## src/rtl/conv_seq_if.sv

```systemverilog
// ---------------------------------------------------------------------------
// conv_seq_if
// Bundle of the run/busy handshake, the two memory read ports and the
// datapath strobes exchanged between conv_seq_ctrl and its surroundings.
//   master : the sequencer (drives addresses, latched dims and strobes)
//   slave  : the environment (drives dut_run and both read-data buses)
// ---------------------------------------------------------------------------
interface conv_seq_if #(
  parameter int ADDR_W = 12,
  parameter int DATA_W = 16,
  parameter int DIM_W  = 8
) ();
  logic              dut_run;
  logic              dut_busy;
  logic [ADDR_W-1:0] sram_raddr;
  logic [DATA_W-1:0] sram_rdata;
  logic [ADDR_W-1:0] wmem_raddr;
  logic [DATA_W-1:0] wmem_rdata;
  logic [DIM_W-1:0]  in_nrows;
  logic [DIM_W-1:0]  in_ncols;
  logic [DIM_W-1:0]  k_dim;
  logic              wgt_load;
  logic              row_load;
  logic              col_adv;
  logic              conv_valid;
  logic              out_row_commit;
  logic [ADDR_W-1:0] out_waddr;
  logic              cfg_err;

  modport master (
    input  dut_run, sram_rdata, wmem_rdata,
    output dut_busy, sram_raddr, wmem_raddr, in_nrows, in_ncols, k_dim,
           wgt_load, row_load, col_adv, conv_valid, out_row_commit,
           out_waddr, cfg_err
  );

  modport slave (
    output dut_run, sram_rdata, wmem_rdata,
    input  dut_busy, sram_raddr, wmem_raddr, in_nrows, in_ncols, k_dim,
           wgt_load, row_load, col_adv, conv_valid, out_row_commit,
           out_waddr, cfg_err
  );
endinterface

```

## src/rtl/conv_seq_ctrl.sv

```systemverilog
// ---------------------------------------------------------------------------
// conv_seq_ctrl
// Multi-image convolution sequencer. Walks the image list in the input SRAM
// until the END_MARK header, reads each header and the KxK kernel (K and one
// weight word from wmem), validates the header, then primes K input rows and
// sweeps the window across every output row, issuing every memory address
// and every datapath strobe itself.
//
// Ports
//   clk         rising-edge clock
//   reset       synchronous, active-high
//   bus         conv_seq_if.master: dut_run/dut_busy handshake, SRAM and wmem
//               read ports (data valid RD_LAT cycles after the address),
//               latched in_nrows/in_ncols/k_dim, strobes wgt_load, row_load,
//               col_adv, conv_valid, out_row_commit, out_waddr, cfg_err
//   perf_cycles / perf_pixels  (only with CONV_SEQ_PERF_EN defined)
//               saturating busy-cycle and output-pixel counters, cleared on
//               run accept
//
// Build option: define CONV_SEQ_PERF_EN to add the performance counters.
// ---------------------------------------------------------------------------
module conv_seq_ctrl #(
  parameter int                ADDR_W   = 12,
  parameter int                DATA_W   = 16,
  parameter int                DIM_W    = 8,
  parameter int                KMAX     = 3,
  parameter int                RD_LAT   = 2,
  parameter logic [DATA_W-1:0] END_MARK = 'h00FF
) (
  input  logic        clk,
  input  logic        reset,
  conv_seq_if.master  bus
`ifdef CONV_SEQ_PERF_EN
  ,
  output logic [31:0] perf_cycles,
  output logic [31:0] perf_pixels
`endif
);

  localparam int LAT_W = $clog2(RD_LAT + 1);

  localparam logic [3:0] S_IDLE    = 4'd0;
  localparam logic [3:0] S_HDR_R   = 4'd1;
  localparam logic [3:0] S_HDR_C   = 4'd2;
  localparam logic [3:0] S_WGT_K   = 4'd3;
  localparam logic [3:0] S_WGT_D   = 4'd4;
  localparam logic [3:0] S_CHECK   = 4'd5;
  localparam logic [3:0] S_PRIME   = 4'd6;
  localparam logic [3:0] S_SWEEP   = 4'd7;
  localparam logic [3:0] S_ROW_END = 4'd8;
  localparam logic [3:0] S_LOAD_W  = 4'd9;
  localparam logic [3:0] S_DONE    = 4'd10;

  logic [3:0]        state;
  logic [ADDR_W-1:0] base_addr;   // header address of the current image
  logic [LAT_W-1:0]  lat_cnt;     // cycles since a header/weight address issue
  logic [DIM_W-1:0]  iss_cnt;     // priming rows issued
  logic [DIM_W-1:0]  ld_cnt;      // input rows loaded for this image
  logic [DIM_W-1:0]  col_cnt;     // sweep position within the output row
  logic [DIM_W-1:0]  orow_cnt;    // output rows committed for this image
  logic [RD_LAT-1:0] row_pipe;    // one bit per row read in flight

  logic              hdr_state;
  logic              capture;
  logic              row_issue;
  logic              illegal;
  logic              last_col;
  logic              last_row;
  logic [ADDR_W-1:0] next_base;

  // NOTE: every combinational output is assigned on every path from
  // registered state only, so no latch can be inferred.
  always_comb begin
    hdr_state = (state == S_HDR_R) || (state == S_HDR_C) ||
                (state == S_WGT_K) || (state == S_WGT_D);
    capture   = hdr_state && (lat_cnt == LAT_W'(RD_LAT));
    illegal   = (bus.k_dim == '0) || (bus.k_dim > DIM_W'(KMAX)) ||
                (bus.in_nrows < bus.k_dim) || (bus.in_ncols < bus.k_dim) ||
                (bus.in_ncols > DIM_W'(DATA_W));
    last_col  = (col_cnt == bus.in_ncols - bus.k_dim);
    last_row  = (orow_cnt == bus.in_nrows - bus.k_dim);
    // Row reads are issued K times back to back while priming, then once
    // per finished output row except after the last one.
    row_issue = ((state == S_PRIME) && (iss_cnt < bus.k_dim)) ||
                ((state == S_ROW_END) && !last_row);
    next_base = base_addr + ADDR_W'(2) + ADDR_W'(bus.in_nrows);
  end

  assign bus.row_load       = row_pipe[RD_LAT-1];
  assign bus.wgt_load       = (state == S_WGT_D) && capture;
  assign bus.conv_valid     = (state == S_SWEEP);
  assign bus.col_adv        = (state == S_SWEEP) && !last_col;
  assign bus.out_row_commit = (state == S_ROW_END);
  assign bus.cfg_err        = (state == S_CHECK) && illegal;

  // NOTE: all state updates use non-blocking assignments so every register
  // sees the pre-edge values of the others, independent of statement order.
  always_ff @(posedge clk) begin
    if (reset) begin
      state          <= S_IDLE;
      base_addr      <= '0;
      lat_cnt        <= '0;
      iss_cnt        <= '0;
      ld_cnt         <= '0;
      col_cnt        <= '0;
      orow_cnt       <= '0;
      row_pipe       <= '0;
      bus.dut_busy   <= 1'b0;
      bus.sram_raddr <= '0;
      bus.wmem_raddr <= '0;
      bus.in_nrows   <= '0;
      bus.in_ncols   <= '0;
      bus.k_dim      <= '0;
      bus.out_waddr  <= '0;
    end else begin
      row_pipe <= (row_pipe << 1) | RD_LAT'(row_issue);
      lat_cnt  <= (hdr_state && !capture) ? lat_cnt + LAT_W'(1) : '0;

      case (state)
        S_IDLE: begin
          if (bus.dut_run) begin
            bus.dut_busy   <= 1'b1;
            base_addr      <= '0;
            bus.out_waddr  <= '0;
            bus.sram_raddr <= '0;
            state          <= S_HDR_R;
          end
        end
        S_HDR_R: begin
          if (capture) begin
            if (bus.sram_rdata == END_MARK) begin
              state <= S_DONE;
            end else begin
              bus.in_nrows   <= bus.sram_rdata[DIM_W-1:0];
              bus.sram_raddr <= base_addr + ADDR_W'(1);
              state          <= S_HDR_C;
            end
          end
        end
        S_HDR_C: begin
          if (capture) begin
            bus.in_ncols   <= bus.sram_rdata[DIM_W-1:0];
            bus.wmem_raddr <= '0;
            state          <= S_WGT_K;
          end
        end
        S_WGT_K: begin
          if (capture) begin
            bus.k_dim      <= bus.wmem_rdata[DIM_W-1:0];
            bus.wmem_raddr <= ADDR_W'(1);
            state          <= S_WGT_D;
          end
        end
        S_WGT_D: begin
          if (capture) state <= S_CHECK;
        end
        S_CHECK: begin
          if (illegal) begin
            base_addr      <= next_base;
            bus.sram_raddr <= next_base;
            state          <= S_HDR_R;
          end else begin
            bus.sram_raddr <= base_addr + ADDR_W'(2);
            iss_cnt        <= '0;
            ld_cnt         <= '0;
            col_cnt        <= '0;
            orow_cnt       <= '0;
            state          <= S_PRIME;
          end
        end
        S_PRIME: begin
          // After the K-th issue the address already points at the next row.
          if (iss_cnt < bus.k_dim) begin
            iss_cnt        <= iss_cnt + DIM_W'(1);
            bus.sram_raddr <= bus.sram_raddr + ADDR_W'(1);
          end
          if (bus.row_load) begin
            ld_cnt <= ld_cnt + DIM_W'(1);
            if (ld_cnt == bus.k_dim - DIM_W'(1)) state <= S_SWEEP;
          end
        end
        S_SWEEP: begin
          if (last_col) begin
            col_cnt <= '0;
            state   <= S_ROW_END;
          end else begin
            col_cnt <= col_cnt + DIM_W'(1);
          end
        end
        S_ROW_END: begin
          bus.out_waddr <= bus.out_waddr + ADDR_W'(1);
          orow_cnt      <= orow_cnt + DIM_W'(1);
          if (last_row) begin
            base_addr      <= next_base;
            bus.sram_raddr <= next_base;
            state          <= S_HDR_R;
          end else begin
            bus.sram_raddr <= bus.sram_raddr + ADDR_W'(1);
            state          <= S_LOAD_W;
          end
        end
        S_LOAD_W: begin
          if (bus.row_load) begin
            ld_cnt <= ld_cnt + DIM_W'(1);
            state  <= S_SWEEP;
          end
        end
        S_DONE: begin
          bus.dut_busy <= 1'b0;
          state        <= S_IDLE;
        end
        default: state <= S_IDLE;
      endcase
    end
  end

`ifdef CONV_SEQ_PERF_EN
  always_ff @(posedge clk) begin
    if (reset) begin
      perf_cycles <= '0;
      perf_pixels <= '0;
    end else if ((state == S_IDLE) && bus.dut_run) begin
      perf_cycles <= '0;
      perf_pixels <= '0;
    end else begin
      if (bus.dut_busy && (perf_cycles != '1)) perf_cycles <= perf_cycles + 32'd1;
      if (bus.conv_valid && (perf_pixels != '1)) perf_pixels <= perf_pixels + 32'd1;
    end
  end
`endif

endmodule

```

## src/flat_wrapper.sv

```systemverilog
// flat-port wrapper written by rule: the top's interface ports become plain ports
module conv_seq_ctrl_flat 
#(
  parameter int                ADDR_W   = 12,
  parameter int                DATA_W   = 16,
  parameter int                DIM_W    = 8,
  parameter int                KMAX     = 3,
  parameter int                RD_LAT   = 2,
  parameter logic [DATA_W-1:0] END_MARK = 'h00FF
)
  (clk, reset, bus_dut_run, bus_sram_rdata, bus_wmem_rdata, bus_dut_busy, bus_sram_raddr, bus_wmem_raddr, bus_in_nrows, bus_in_ncols, bus_k_dim, bus_wgt_load, bus_row_load, bus_col_adv, bus_conv_valid, bus_out_row_commit, bus_out_waddr, bus_cfg_err);
  conv_seq_if #(.ADDR_W(ADDR_W), .DATA_W(DATA_W), .DIM_W(DIM_W)) bus_i ();
  input  logic clk;
  input  logic reset;
  input wire logic [$bits(bus_i.dut_run)-1:0] bus_dut_run;
  input wire logic [$bits(bus_i.sram_rdata)-1:0] bus_sram_rdata;
  input wire logic [$bits(bus_i.wmem_rdata)-1:0] bus_wmem_rdata;
  output wire logic [$bits(bus_i.dut_busy)-1:0] bus_dut_busy;
  output wire logic [$bits(bus_i.sram_raddr)-1:0] bus_sram_raddr;
  output wire logic [$bits(bus_i.wmem_raddr)-1:0] bus_wmem_raddr;
  output wire logic [$bits(bus_i.in_nrows)-1:0] bus_in_nrows;
  output wire logic [$bits(bus_i.in_ncols)-1:0] bus_in_ncols;
  output wire logic [$bits(bus_i.k_dim)-1:0] bus_k_dim;
  output wire logic [$bits(bus_i.wgt_load)-1:0] bus_wgt_load;
  output wire logic [$bits(bus_i.row_load)-1:0] bus_row_load;
  output wire logic [$bits(bus_i.col_adv)-1:0] bus_col_adv;
  output wire logic [$bits(bus_i.conv_valid)-1:0] bus_conv_valid;
  output wire logic [$bits(bus_i.out_row_commit)-1:0] bus_out_row_commit;
  output wire logic [$bits(bus_i.out_waddr)-1:0] bus_out_waddr;
  output wire logic [$bits(bus_i.cfg_err)-1:0] bus_cfg_err;
  assign bus_i.dut_run = bus_dut_run;
  assign bus_i.sram_rdata = bus_sram_rdata;
  assign bus_i.wmem_rdata = bus_wmem_rdata;
  assign bus_dut_busy = bus_i.dut_busy;
  assign bus_sram_raddr = bus_i.sram_raddr;
  assign bus_wmem_raddr = bus_i.wmem_raddr;
  assign bus_in_nrows = bus_i.in_nrows;
  assign bus_in_ncols = bus_i.in_ncols;
  assign bus_k_dim = bus_i.k_dim;
  assign bus_wgt_load = bus_i.wgt_load;
  assign bus_row_load = bus_i.row_load;
  assign bus_col_adv = bus_i.col_adv;
  assign bus_conv_valid = bus_i.conv_valid;
  assign bus_out_row_commit = bus_i.out_row_commit;
  assign bus_out_waddr = bus_i.out_waddr;
  assign bus_cfg_err = bus_i.cfg_err;
  conv_seq_ctrl #(.ADDR_W(ADDR_W), .DATA_W(DATA_W), .DIM_W(DIM_W), .KMAX(KMAX), .RD_LAT(RD_LAT), .END_MARK(END_MARK)) u_core (.clk(clk), .reset(reset), .bus(bus_i));
endmodule
```

## config.mk

```make
export PLATFORM = asap7
export DESIGN_NAME = conv_seq_ctrl_flat
export DESIGN_NICKNAME = d
export VERILOG_FILES = /design/src/rtl/conv_seq_if.sv /design/src/rtl/conv_seq_ctrl.sv /design/src/flat_wrapper.sv
export SDC_FILE = /design/constraint.sdc
export NUM_CORES = 1
export LEC_CHECK = 0
export BUFFER_PORTS_ARGS = -buffer_cell BUFx2_ASAP7_75t_R
export CAP_MARGIN = 10
export CORE_UTILIZATION = 50
export CORNER = WC
export DETAILED_ROUTE_END_ITERATION = 6
export PLACE_DENSITY = 0.82
export SLEW_MARGIN = 40
export SYNTH_ARGS = -nofsm -noshare
export SYNTH_HDL_FRONTEND = slang
export SYNTH_SLANG_ARGS = --single-unit
```

## constraint.sdc

```tcl
# times in ps, capacitances in fF
create_clock -name clk -period 1312 [get_ports clk]
set_input_delay 131.2 -clock clk [delete_from_list [all_inputs] [get_ports clk]]
set_output_delay 131.2 -clock clk [all_outputs]
set_load 5 [all_outputs]
```

==> impl_metrics.yaml, run 1 <==
setup_path:
  worstPathRequired_ps: 1181
  crit_type: "reg2out"
  startpoint_type: "flop"
  reg2reg_depth: 9
  r2r_start: "u_core.state[3]"
  cp_max_fo: 8
  arrival_time_of_data_at_the_critical_path_endpoint_ps: 736
  worstPathBufferInverterCount: 2
  r2r_end: "u_core.bus.sram_raddr[10]"
  crit_path_cell_trace: "INVx2, FAx1, XOR2x2, XNOR2x2, OR3x1, AO211x2, OR5x1, AND2x2, BUFx2"
  timing.critical_path.slowest_stage_cell: "DFFHQNx1_ASAP7_75t_R"
  critical_path.max_stage_delay_ps: 154
  reg2reg_setup_slack_ps: 483
  critical-path-top-delay-family: "simple AND/OR/NAND/NOR gates"
  endpoint_kind: "output port"
layout:
  design.final.nets: 974
  layout.cells.non_filler: 1049
  antenna_cells: 0
  post_route_cells_drive_above_1_share: 0.404
  layout_common_cells: "101 x DFFHQNx1_ASAP7_75t_R, 83 x BUFx2_ASAP7_75t_R, 76 x INVx1_ASAP7_75t_R, 64 x XNOR2x2_ASAP7_75t_R, 59 x NAND2x1_ASAP7_75t_R"
  layout_stage_area_growth_over_the_synthesis_result_pct: 5.02
  layout_commonest_cell: "DFFHQNx1_ASAP7_75t_R"
detailed_routing:
  remaining_drc_errors: 0
  m3_wirelength_mm: 1.06
  drt-initial-drc-count: 185
  num_vias: 8102
  antenna_left: 0
  drt_wl_total_mm: 2.27
  post_drt_wl_per_cell_um: 2.16
  drt_first_pass_iters: 4
  routed_via_density: 7.72
  m4RoutedLength_um: 298
  wl_m2_um: 868
sta:
  timing.setup.tns_ps: 0
  max_slew.worst_pin.slew_ps: 185
  final.min_clock_period_ps: 868
  timing_max_transition_violations_final: 0
  slew-limit-headroom: 0.420
  timing.final.crit_share: 0.661
  fin_skew_ps: 9.88
  setup_slack_ps: 444
  max_freq_mhz: 1150
  grt_setup_unrepaired: "false"
  hold_violations: 0
  setup_viol: 0
yosys:
  synth_largest_area_cell: "DFFHQNx1_ASAP7_75t_R"
  synth-warning-count: 1
  post_synth_instance_area_um2: 113
  netlist_top_cells_area: "DFFHQNx1_ASAP7_75t_R 26%, XNOR2x2_ASAP7_75t_R 9.1%, BUFx2_ASAP7_75t_R 5.6%, NAND2x1_ASAP7_75t_R 4.6%, OA211x2_ASAP7_75t_R 4.5%"
  netlist_instances: 917
  number_of_distinct_library_cells_after_synthesis: 45
  asyncSetResetFlopFracSynth: 0
  synthesis.area_per_instance_um2: 0.123
  seq_area_frac_synth: 0.264
  synth_top_cell_area_share: 0.264
  postSynth.topFlopCell: "DFFHQNx1_ASAP7_75t_R"
  synth-seq-cells: 102
clocking:
  cts_inserted_buffers: 9
  number_of_buffers_added_for_setup_after_cts: 0
  postCtsResizedCells: 0
  numClockSinks: 102
  root_buffer: "BUFx4_ASAP7_75t_R"
  tritoncts: "done"
  max-clock-path-buffers: 2
  cts_hold_buffers: 0
  reg_clk_slew_reported_paths_ps: 52
  clk-insertion-delay-late_ps: 102
  h-tree-depth: 3
job:
  maxCapViolCount: 0
hold_path:
  min-delay-path-class: "in2reg"
  hold_end: "u_core.bus.out_waddr[0]"
  hold_path_startpoint: "reset"
  holdPathStages: 2
placed_design:
  dpl.hpwl_mm: 1.74
  numPlacedInstances: 1029
  port-buffer-count: 82
  detailedPlace.worstSlack_ps: 488
  gpl.final_weighted_congestion: 0.575
global_routing:
  grt_pass1_wl_mm: 3.55
  grt_start_max_net_pins: 51
  gr-usage-all-layers: 0.0945
  grt_pass1_vias: 7302
  grt-ovfl-total: 0
power_and_ir_drop:
  ir_worst_vdd_uv: 860
  power.static_leakage_uw: 1.73
  power_density_nw_per_um2: 1900
floorplan:
  chipHeight_um: 17.0
  die_width_um: 17.0
  floorplan.die_area_um2: 290
  core_area_um2: 222
  fp-row-count: 55
  design.portCount: 102
  initial_core_util: 0.508
run_status:
  status: "finished, final reports clean"
==> worst max path at each step <==
stage,to,start,cells after the start
6_report,bus_col_adv,u_core.bus.k_dim[1],9
5_1_grt,bus_col_adv,u_core.bus.k_dim[0],10
4_1_cts,bus_col_adv,u_core.bus.k_dim[0],10
3_5_place_dp,u_core.bus.sram_raddr[10],u_core.state[3],9
3_3_place_gp,u_core.bus.sram_raddr[10],u_core.state[3],9
2_1_floorplan,u_core.bus.sram_raddr[11],u_core.bus.in_nrows[1],15
==> Yosys cell counts (20+ instances only) <==
library cell          number
NOR2x1_ASAP7_75t_R        29
AND2x2_ASAP7_75t_R        44
BUFx2_ASAP7_75t_R         86
DFFHQNx1_ASAP7_75t_R     102
OA211x2_ASAP7_75t_R       44
OAI21x1_ASAP7_75t_R       24
OA21x2_ASAP7_75t_R        35
NAND2x1_ASAP7_75t_R       59
AO21x1_ASAP7_75t_R        44
INVx1_ASAP7_75t_R         77
XNOR2x2_ASAP7_75t_R       64
AND3x1_ASAP7_75t_R        42
OR2x2_ASAP7_75t_R         20
OR3x1_ASAP7_75t_R         48
==> worst reg2reg max path, stage by stage (launching register included) <==
cell	delay [ps]
DFFHQNx1_ASAP7_75t_R	153
INVx1_ASAP7_75t_R	96
NAND2x1_ASAP7_75t_R	110
INVx1_ASAP7_75t_R	68
AND2x2_ASAP7_75t_R	51
OA211x2_ASAP7_75t_R	57
AOI21x1_ASAP7_75t_R	33
AND3x2_ASAP7_75t_R	113
AND4x1_ASAP7_75t_R	82
OA211x2_ASAP7_75t_R	44
==> routing by layer <==
layer	GRT usage	vias up	share of wire
M5	0.0177	0	0.016
M4	0.0268	43	0.13
M1	-	3156	-
M6	0	0	0
M3	0.183	532	0.47
M7	0	-	0
M2	0.234	4371	0.38
==> sequential cells by signal, summed over array words and instances, names as in the netlist, 8 cells and up <==
signal / count
u_core.bus.in_nrows: 8
u_core.col_cnt: 8
u_core.base_addr: 12
u_core.bus.out_waddr: 12
u_core.bus.k_dim: 8
u_core.iss_cnt: 8
u_core.ld_cnt: 8
u_core.orow_cnt: 8
u_core.bus.in_ncols: 8
u_core.bus.sram_raddr: 12
==> through the flow <==
step	hold slack [ps]	power, µW	cell area (µm²)	utilization
2_1_floorplan	71.7	175	113	-
3_3_place_gp	72.1	179	114	0.515
3_5_place_dp	74.3	181	116	0.520
4_1_cts	55.2	225	118	0.532
5_1_grt	52.1	232	118	0.533
6_report	57.9	225	118	0.533
==> power breakdown <==
part | switching, µW | total [µW] | internal [µW]
clock | 27.1 | 47.6 | 20.4
sequential | 9.22 | 91.2 | 81.7
combinational | 47.0 | 86.4 | 38.0
total | 83.3 | 225 | 140
==> cells by family (layout without fill, tap and decap cells) <==
kind of cell               after synthesis  after routing  share of synthesized area
other                                    1             11                   0.000388
DFF                                    102            102                      0.264
AOI/OAI and AO/OA                      217            217                      0.232
buffers and inverters                  190            202                      0.108
and+or+nand+nor                        305            305                      0.253
xor gates and xnor gates                84             84                      0.120
adders and majority gates               18             18                     0.0242
==> final cells by class <==
type / instances / area, µm²
inverter: 89 / 4.17
tie: 11 / 0.481
tap: 110 / 3.21
timing repair buffer: 97 / 7.51
clock buffer: 11 / 1.56
clock inverter: 5 / 0.948
sequential: 102 / 29.8
fill: 1116 / 104
multi-input combinational: 624 / 70.8
(Power assumes the default switching activity.)
==> run 2, diff against run 1 <==
ABC_AREA = 1   (was default)
PLACE_DENSITY = 0.84   (was 0.82)
clock period = 710 ps   (was 1312 ps; I/O delays follow)
==> impl_metrics.yaml, run 2 <==
power_and_ir_drop:
  power_switching_share: 0.394
  power_density_nw_per_um2: 2970
  ir_worst_vdd_uv: 2050
  share_clk_of_total_power: 0.201
  finalPower_uw: 394
  power.static_leakage_uw: 1.87
  intPower_uw: 237
  seq_power_share: 0.395
  comb_power_share: 0.404
  total_switching_power_uw: 155
yosys:
  seq_area_frac_synth: 0.239
  netlist_top_cells_area: "DFFHQNx1_ASAP7_75t_R 24%, NAND2x1_ASAP7_75t_R 8.7%, XOR2x2_ASAP7_75t_R 8.6%, AOI21x1_ASAP7_75t_R 8.4%, NOR2x1_ASAP7_75t_R 6.3%"
  asyncSetResetFlopFracSynth: 0
  synth_largest_area_cell: "DFFHQNx1_ASAP7_75t_R"
  netlist_instances: 1075
  synth-seq-cells: 102
  post-synth-top-count-cell: "INVx1_ASAP7_75t_R"
  synthesis.area_per_instance_um2: 0.116
  synth_top_cell_area_share: 0.239
  post_synth_instance_area_um2: 125
  synth-warning-count: 1
  number_of_distinct_library_cells_after_synthesis: 44
  synth_common_cells: "147 x INVx1_ASAP7_75t_R, 124 x NAND2x1_ASAP7_75t_R, 102 x DFFHQNx1_ASAP7_75t_R"
  postSynth.topFlopCell: "DFFHQNx1_ASAP7_75t_R"
floorplan:
  core_area_um2: 246
  chipHeight_um: 17.8
  initial_core_util: 0.507
  die_width_um: 17.8
  fp-row-count: 58
  design.portCount: 102
  floorplan.die_area_um2: 316
sta:
  final.min_clock_period_ps: 682
  max_slew.worst_pin.slew_ps: 184
  timing_max_transition_violations_final: 0
  timing.final.crit_share: 0.961
  slew-limit-headroom: 0.424
  max_freq_mhz: 1470
  setup_viol: 0
  hold_violations: 0
  grt_setup_unrepaired: "false"
  fin_skew_ps: 7.62
  timing.setup.tns_ps: 0
clocking:
  clk-insertion-delay-late_ps: 101
  root_buffer: "BUFx4_ASAP7_75t_R"
  max-clock-path-buffers: 2
  cts_inserted_buffers: 9
  numClockSinks: 102
  h-tree-depth: 3
  cts_hold_buffers: 0
  tritoncts: "done"
  reg_clk_slew_reported_paths_ps: 49
global_routing:
  globalRoutem4Util: 0.0211
  top_usage_layer: "M2"
  gr-usage-all-layers: 0.0932
  grt_start_max_net_pins: 35
  grt_util_m2: 0.235
  grt-ovfl-total: 0
  grt_use_m3: 0.181
  grt_pass1_wl_mm: 3.88
  grt_pass1_vias: 7873
job:
  maxCapViolCount: 0
setup_path:
  endpoint_kind: "output port"
  arrival_time_of_data_at_the_critical_path_endpoint_ps: 611
  cp_max_fo: 5
  reg2reg_setup_slack_ps: 56
  startpoint_type: "flop"
  crit_type: "reg2out"
  worstPathRequired_ps: 639
detailed_routing:
  m4RoutedLength_um: 260
  post_drt_wl_per_cell_um: 1.94
  drt-initial-drc-count: 165
  num_vias: 8740
  remaining_drc_errors: 0
  wl_m2_um: 957
  drt_wl_total_mm: 2.44
  routed_via_density: 6.97
  antenna_left: 0
  drt_first_pass_iters: 4
  m3_wirelength_mm: 1.17
layout:
  antenna_cells: 0
  design.final.nets: 1173
  largest_registers: "u_core.base_addr (12), u_core.bus.out_waddr (12), u_core.bus.sram_raddr (12)"
  post_route_cells_drive_above_1_share: 0.304
  layout_stage_area_growth_over_the_synthesis_result_pct: 6.49
  layout.cell_area.non_filler_um2: 133
  filler_cell_count: 1205
  finish.utilization: 0.540
  layout_common_cells: "146 x INVx1_ASAP7_75t_R, 123 x NAND2x1_ASAP7_75t_R, 102 x BUFx2_ASAP7_75t_R, 101 x DFFHQNx1_ASAP7_75t_R"
  layout_commonest_cell: "INVx1_ASAP7_75t_R"
placed_design:
  placedInstanceArea_um2: 130
  dpl.hpwl_mm: 1.99
  port-buffer-count: 82
  gpl.final_weighted_congestion: 0.568
hold_path:
  min-delay-path-class: "in2reg"
run_status:
  status: "finished, final reports clean"
==> run 2: critical path, cell delays in order, from the launching register on <==
cell and delay (ps):
DFFHQNx1_ASAP7_75t_R 102, INVx4_ASAP7_75t_R 27, NAND2x2_ASAP7_75t_R 22, INVx1_ASAP7_75t_R 22
FAx1_ASAP7_75t_R 51, BUFx3_ASAP7_75t_R 44, XOR2x2_ASAP7_75t_R 41, XOR2x2_ASAP7_75t_R 42
NAND3x1_ASAP7_75t_R 25, NOR2x1_ASAP7_75t_R 26, INVx1_ASAP7_75t_R 20, AOI21x1_ASAP7_75t_R 17
AOI21x1_ASAP7_75t_R 26, BUFx3_ASAP7_75t_R 43
==> run 2: area by class of cell <==
cell class / count / area [µm²] / share of cell area
clock buffers: 12 / 1.36 / 0.0102
clock inverters: 4 / 0.656 / 0.00494
inverters: 171 / 8.12 / 0.0612
multi-input cells: 721 / 80.1 / 0.604
flip-flops and latches: 102 / 29.8 / 0.224
well taps: 116 / 3.38 / 0.0255
tie cells: 11 / 0.481 / 0.00362
repair buffers: 117 / 8.86 / 0.0668
==> run 2: logic make-up (layout without fill, tap and decap cells) <==
| family | count (synthesis) | after routing | share of synthesized area |
|---|---|---|---|
| and+or+nand+nor | 375 | 375 | 0.295 |
| AOI/OAI and AO/OA | 259 | 259 | 0.234 |
| DFF | 102 | 102 | 0.239 |
| xor gates and xnor gates | 79 | 79 | 0.102 |
| other | 1 | 11 | 0.000351 |
| buffers and inverters | 251 | 304 | 0.119 |
| adders and majority gates | 8 | 8 | 0.0113 |
==> run 2: power by group through the flow <==
| stage | registers, µW | logic (µW) | clock network (µW) |
|---|---|---|---|
| finish | 156 | 159 | 79.3 |
| global route | 156 | 167 | 83.9 |
| CTS | 156 | 159 | 79.4 |
| detailed placement | 162 | 159 | 0 |
| global placement | 162 | 157 | 0 |
| floorplan | 160 | 139 | 0 |
==> run 2: worst paths after layout <==
| check | from | end | cells after the start |
|---|---|---|---|
| worst max register to register | u_core.bus.in_nrows[1] | u_core.base_addr[7] | 13 |
| worst min register to register | u_core.row_pipe[0] | u_core.row_pipe[1] | 1 |
| worst min-delay path | bus_sram_rdata[0] | u_core.bus.in_nrows[0] | 2 |
| worst max-delay path | u_core.bus.k_dim[0] | bus_col_adv | 13 |
==> run 2: metrics by stage <==
| step | std cells | worst slack (ps) | hold WS [ps] |
|---|---|---|---|
| 6_report | 1254 | 27.7 | 16.6 |
| 5_1_grt | 1254 | 4.65 | 10.6 |
| 4_1_cts | 1244 | 1.73 | 15.9 |
| 3_5_place_dp | 1228 | 53.3 | 72.8 |
| 3_3_place_gp | 1220 | 60.0 | 72.6 |
| 2_1_floorplan | 1085 | 62.9 | 71.7 |
==> run 2: timing repair <==
item | in CTS | in global routing
pin swaps | 0 | 4
endpoints found under the setup margin | 2 | 2
gates resized for setup | 1 | 2
hold endpoints to repair | 0 | 0
setup buffers | 0 | 10
==> run 2: layer usage <==
metal	part of all wire	vias up
M6	0	0
M5	0.021	0
M3	0.48	491
M7	0	-
M4	0.11	54
M1	-	3489
M2	0.39	4706
==> run 3, diff against run 2 <==
ABC_AREA = 0   (was 1)
==> impl_metrics.yaml, run 3 (same netlist as run 1, synthesis figures left out) <==
run_status:
  status: "finished, final reports clean"
setup_path:
  worstPathBufferInverterCount: 3
  critical-path-top-delay-family: "simple AND/OR/NAND/NOR gates"
  r2r_end: "u_core.bus.sram_raddr[11]"
  worstPathRequired_ps: 639
  cp_max_fo: 6
  timing.critical_path.slowest_stage_cell: "DFFHQNx1_ASAP7_75t_R"
  startpoint_type: "flop"
  arrival_time_of_data_at_the_critical_path_endpoint_ps: 637
  crit_path_cell_trace: "INVx2, BUFx2, AO221x1, AOI21x1, OR5x1, XNOR2x2, OR5x1, AND2x2, BUFx6f"
  endpoint_kind: "output port"
  r2r_start: "u_core.bus.in_nrows[0]"
  reg2reg_setup_slack_ps: 8
  cpMostUsedCell: "OR5x1_ASAP7_75t_R"
  critical_path.max_stage_delay_ps: 101
  reg2reg_depth: 14
  crit_type: "reg2out"
clocking:
  tritoncts: "done"
  max-clock-path-buffers: 2
  clk-insertion-delay-late_ps: 99
  h-tree-depth: 3
  root_buffer: "BUFx4_ASAP7_75t_R"
  cts_inserted_buffers: 9
  numClockSinks: 102
  reg_clk_slew_reported_paths_ps: 47
layout:
  antenna_cells: 0
  layout.cell_area.non_filler_um2: 122
  post_route_cells_drive_above_1_share: 0.434
  finish.utilization: 0.547
  layout_common_cells: "127 x BUFx2_ASAP7_75t_R, 101 x DFFHQNx1_ASAP7_75t_R, 75 x INVx1_ASAP7_75t_R, 64 x XNOR2x2_ASAP7_75t_R, 59 x NAND2x1_ASAP7_75t_R"
  layout_commonest_cell: "BUFx2_ASAP7_75t_R"
  layout_stage_area_growth_over_the_synthesis_result_pct: 7.78
  design.final.nets: 1019
  largest_registers: "u_core.base_addr (12), u_core.bus.out_waddr (12), u_core.bus.sram_raddr (12)"
floorplan:
  floorplan.die_area_um2: 290
  fp-row-count: 55
  die_width_um: 17.0
  chipHeight_um: 17.0
  core_area_um2: 222
  design.portCount: 102
  initial_core_util: 0.508
placed_design:
  placedInstanceArea_um2: 118
  detailedPlace.worstSlack_ps: 11.4
  port-buffer-count: 82
  dpl.hpwl_mm: 1.83
  gpl.final_weighted_congestion: 0.563
detailed_routing:
  drt-initial-drc-count: 225
  remaining_drc_errors: 0
  routed_via_density: 7.75
  drt_wl_total_mm: 2.34
  antenna_left: 0
  drt_first_pass_iters: 4
  num_vias: 8475
  post_drt_wl_per_cell_um: 2.14
power_and_ir_drop:
  comb_power_share: 0.410
  share_clk_of_total_power: 0.196
  intPower_uw: 259
  power_density_nw_per_um2: 3410
  total_switching_power_uw: 154
  power_switching_share: 0.371
  power.static_leakage_uw: 1.81
  ir_worst_vdd_uv: 1430
  seq_power_share: 0.394
sta:
  fin_skew_ps: 7.11
  timing.setup.tns_ps: 0
  grt_setup_unrepaired: "true"
  hold_violations: 0
  final.min_clock_period_ps: 708
  slew-limit-headroom: 0.478
  final.hold.worst_slack_ps: 14.1
  timing_max_transition_violations_final: 0
  max_freq_mhz: 1410
  max_slew.worst_pin.slew_ps: 167
  setup_viol: 0
  setup_slack_ps: 2.10
  timing.final.crit_share: 0.997
global_routing:
  gr-usage-all-layers: 0.0988
  grt_pass1_vias: 7535
  grt_pass1_wl_mm: 3.70
  grt_start_max_net_pins: 25
  grt-ovfl-total: 0
hold_path:
  min-delay-path-class: "in2reg"
  hold_path_startpoint: "bus_wmem_rdata[2]"
  hold_end: "u_core.bus.k_dim[2]"
  holdPathStages: 2
job:
  maxCapViolCount: 0
## run 3: cell count changes in the layout (fill, tap and decap cells not counted), sizes merged, moves of 21 or more
cell and delta:
OR3 +21, NOR2 -70, INV -82, OAI21 -40
NAND2 -74, BUF +26, XOR2 -51, XNOR2 +56
AOI21 -72
## run 3: metal layers
metal / track usage / wire length [µm] / vias to the layer above
M6: 0 / 0 / 0
M5: 0.0184 / 44 / 4
M1: - / - / 3246
M2: 0.243 / 878 / 4582
M7: 0 / 0 / -
M4: 0.0314 / 330 / 61
M3: 0.190 / 1090 / 582
## run 3: through the flow
step,total power (µW),cells
after detailed placement,336,1066
after global routing,428,1094
final,415,1094
after CTS,414,1090
after floorplan,322,927
after global placement,334,1057
## run 3: what timing repair did
action / in CTS / in global routing
pin swaps: 6 / 13
hold endpoints to repair: 2 / 0
setup buffers: 7 / 4
gates resized for setup: 8 / 6
hold buffers: 1 / 0
endpoints found under the setup margin: 2 / 4
## run 3: layout make-up
class	count	area, µm²
fillers	1121	101
well taps	110	3.21
tie cells	11	0.481
repair buffers	142	11.0
inverters	89	4.18
clock buffers	13	1.57
clock inverters	3	0.306
multi-input cells	624	71.1
flip-flops and latches	102	29.8
## run 3: power groups by stage
stage / clock (µW) / sequential (µW) / combinational [µW]
after global routing: 86.1 / 164 / 178
after floorplan: 0 / 166 / 156
final: 81.5 / 163 / 170
after global placement: 0 / 169 / 165
after detailed placement: 0 / 169 / 167
after CTS: 81.9 / 163 / 169
## run 3: worst max path at each step
stage / from / endpoint / cells after the start
after floorplan: u_core.base_addr[0] / u_core.bus.sram_raddr[11] / 16
after global placement: u_core.bus.in_nrows[0] / u_core.bus.sram_raddr[11] / 14
after detailed placement: u_core.bus.in_nrows[0] / u_core.bus.sram_raddr[11] / 14
after CTS: u_core.bus.k_dim[0] / bus_col_adv / 10
after global routing: u_core.bus.k_dim[0] / bus_col_adv / 10
final: u_core.bus.k_dim[2] / bus_col_adv / 9
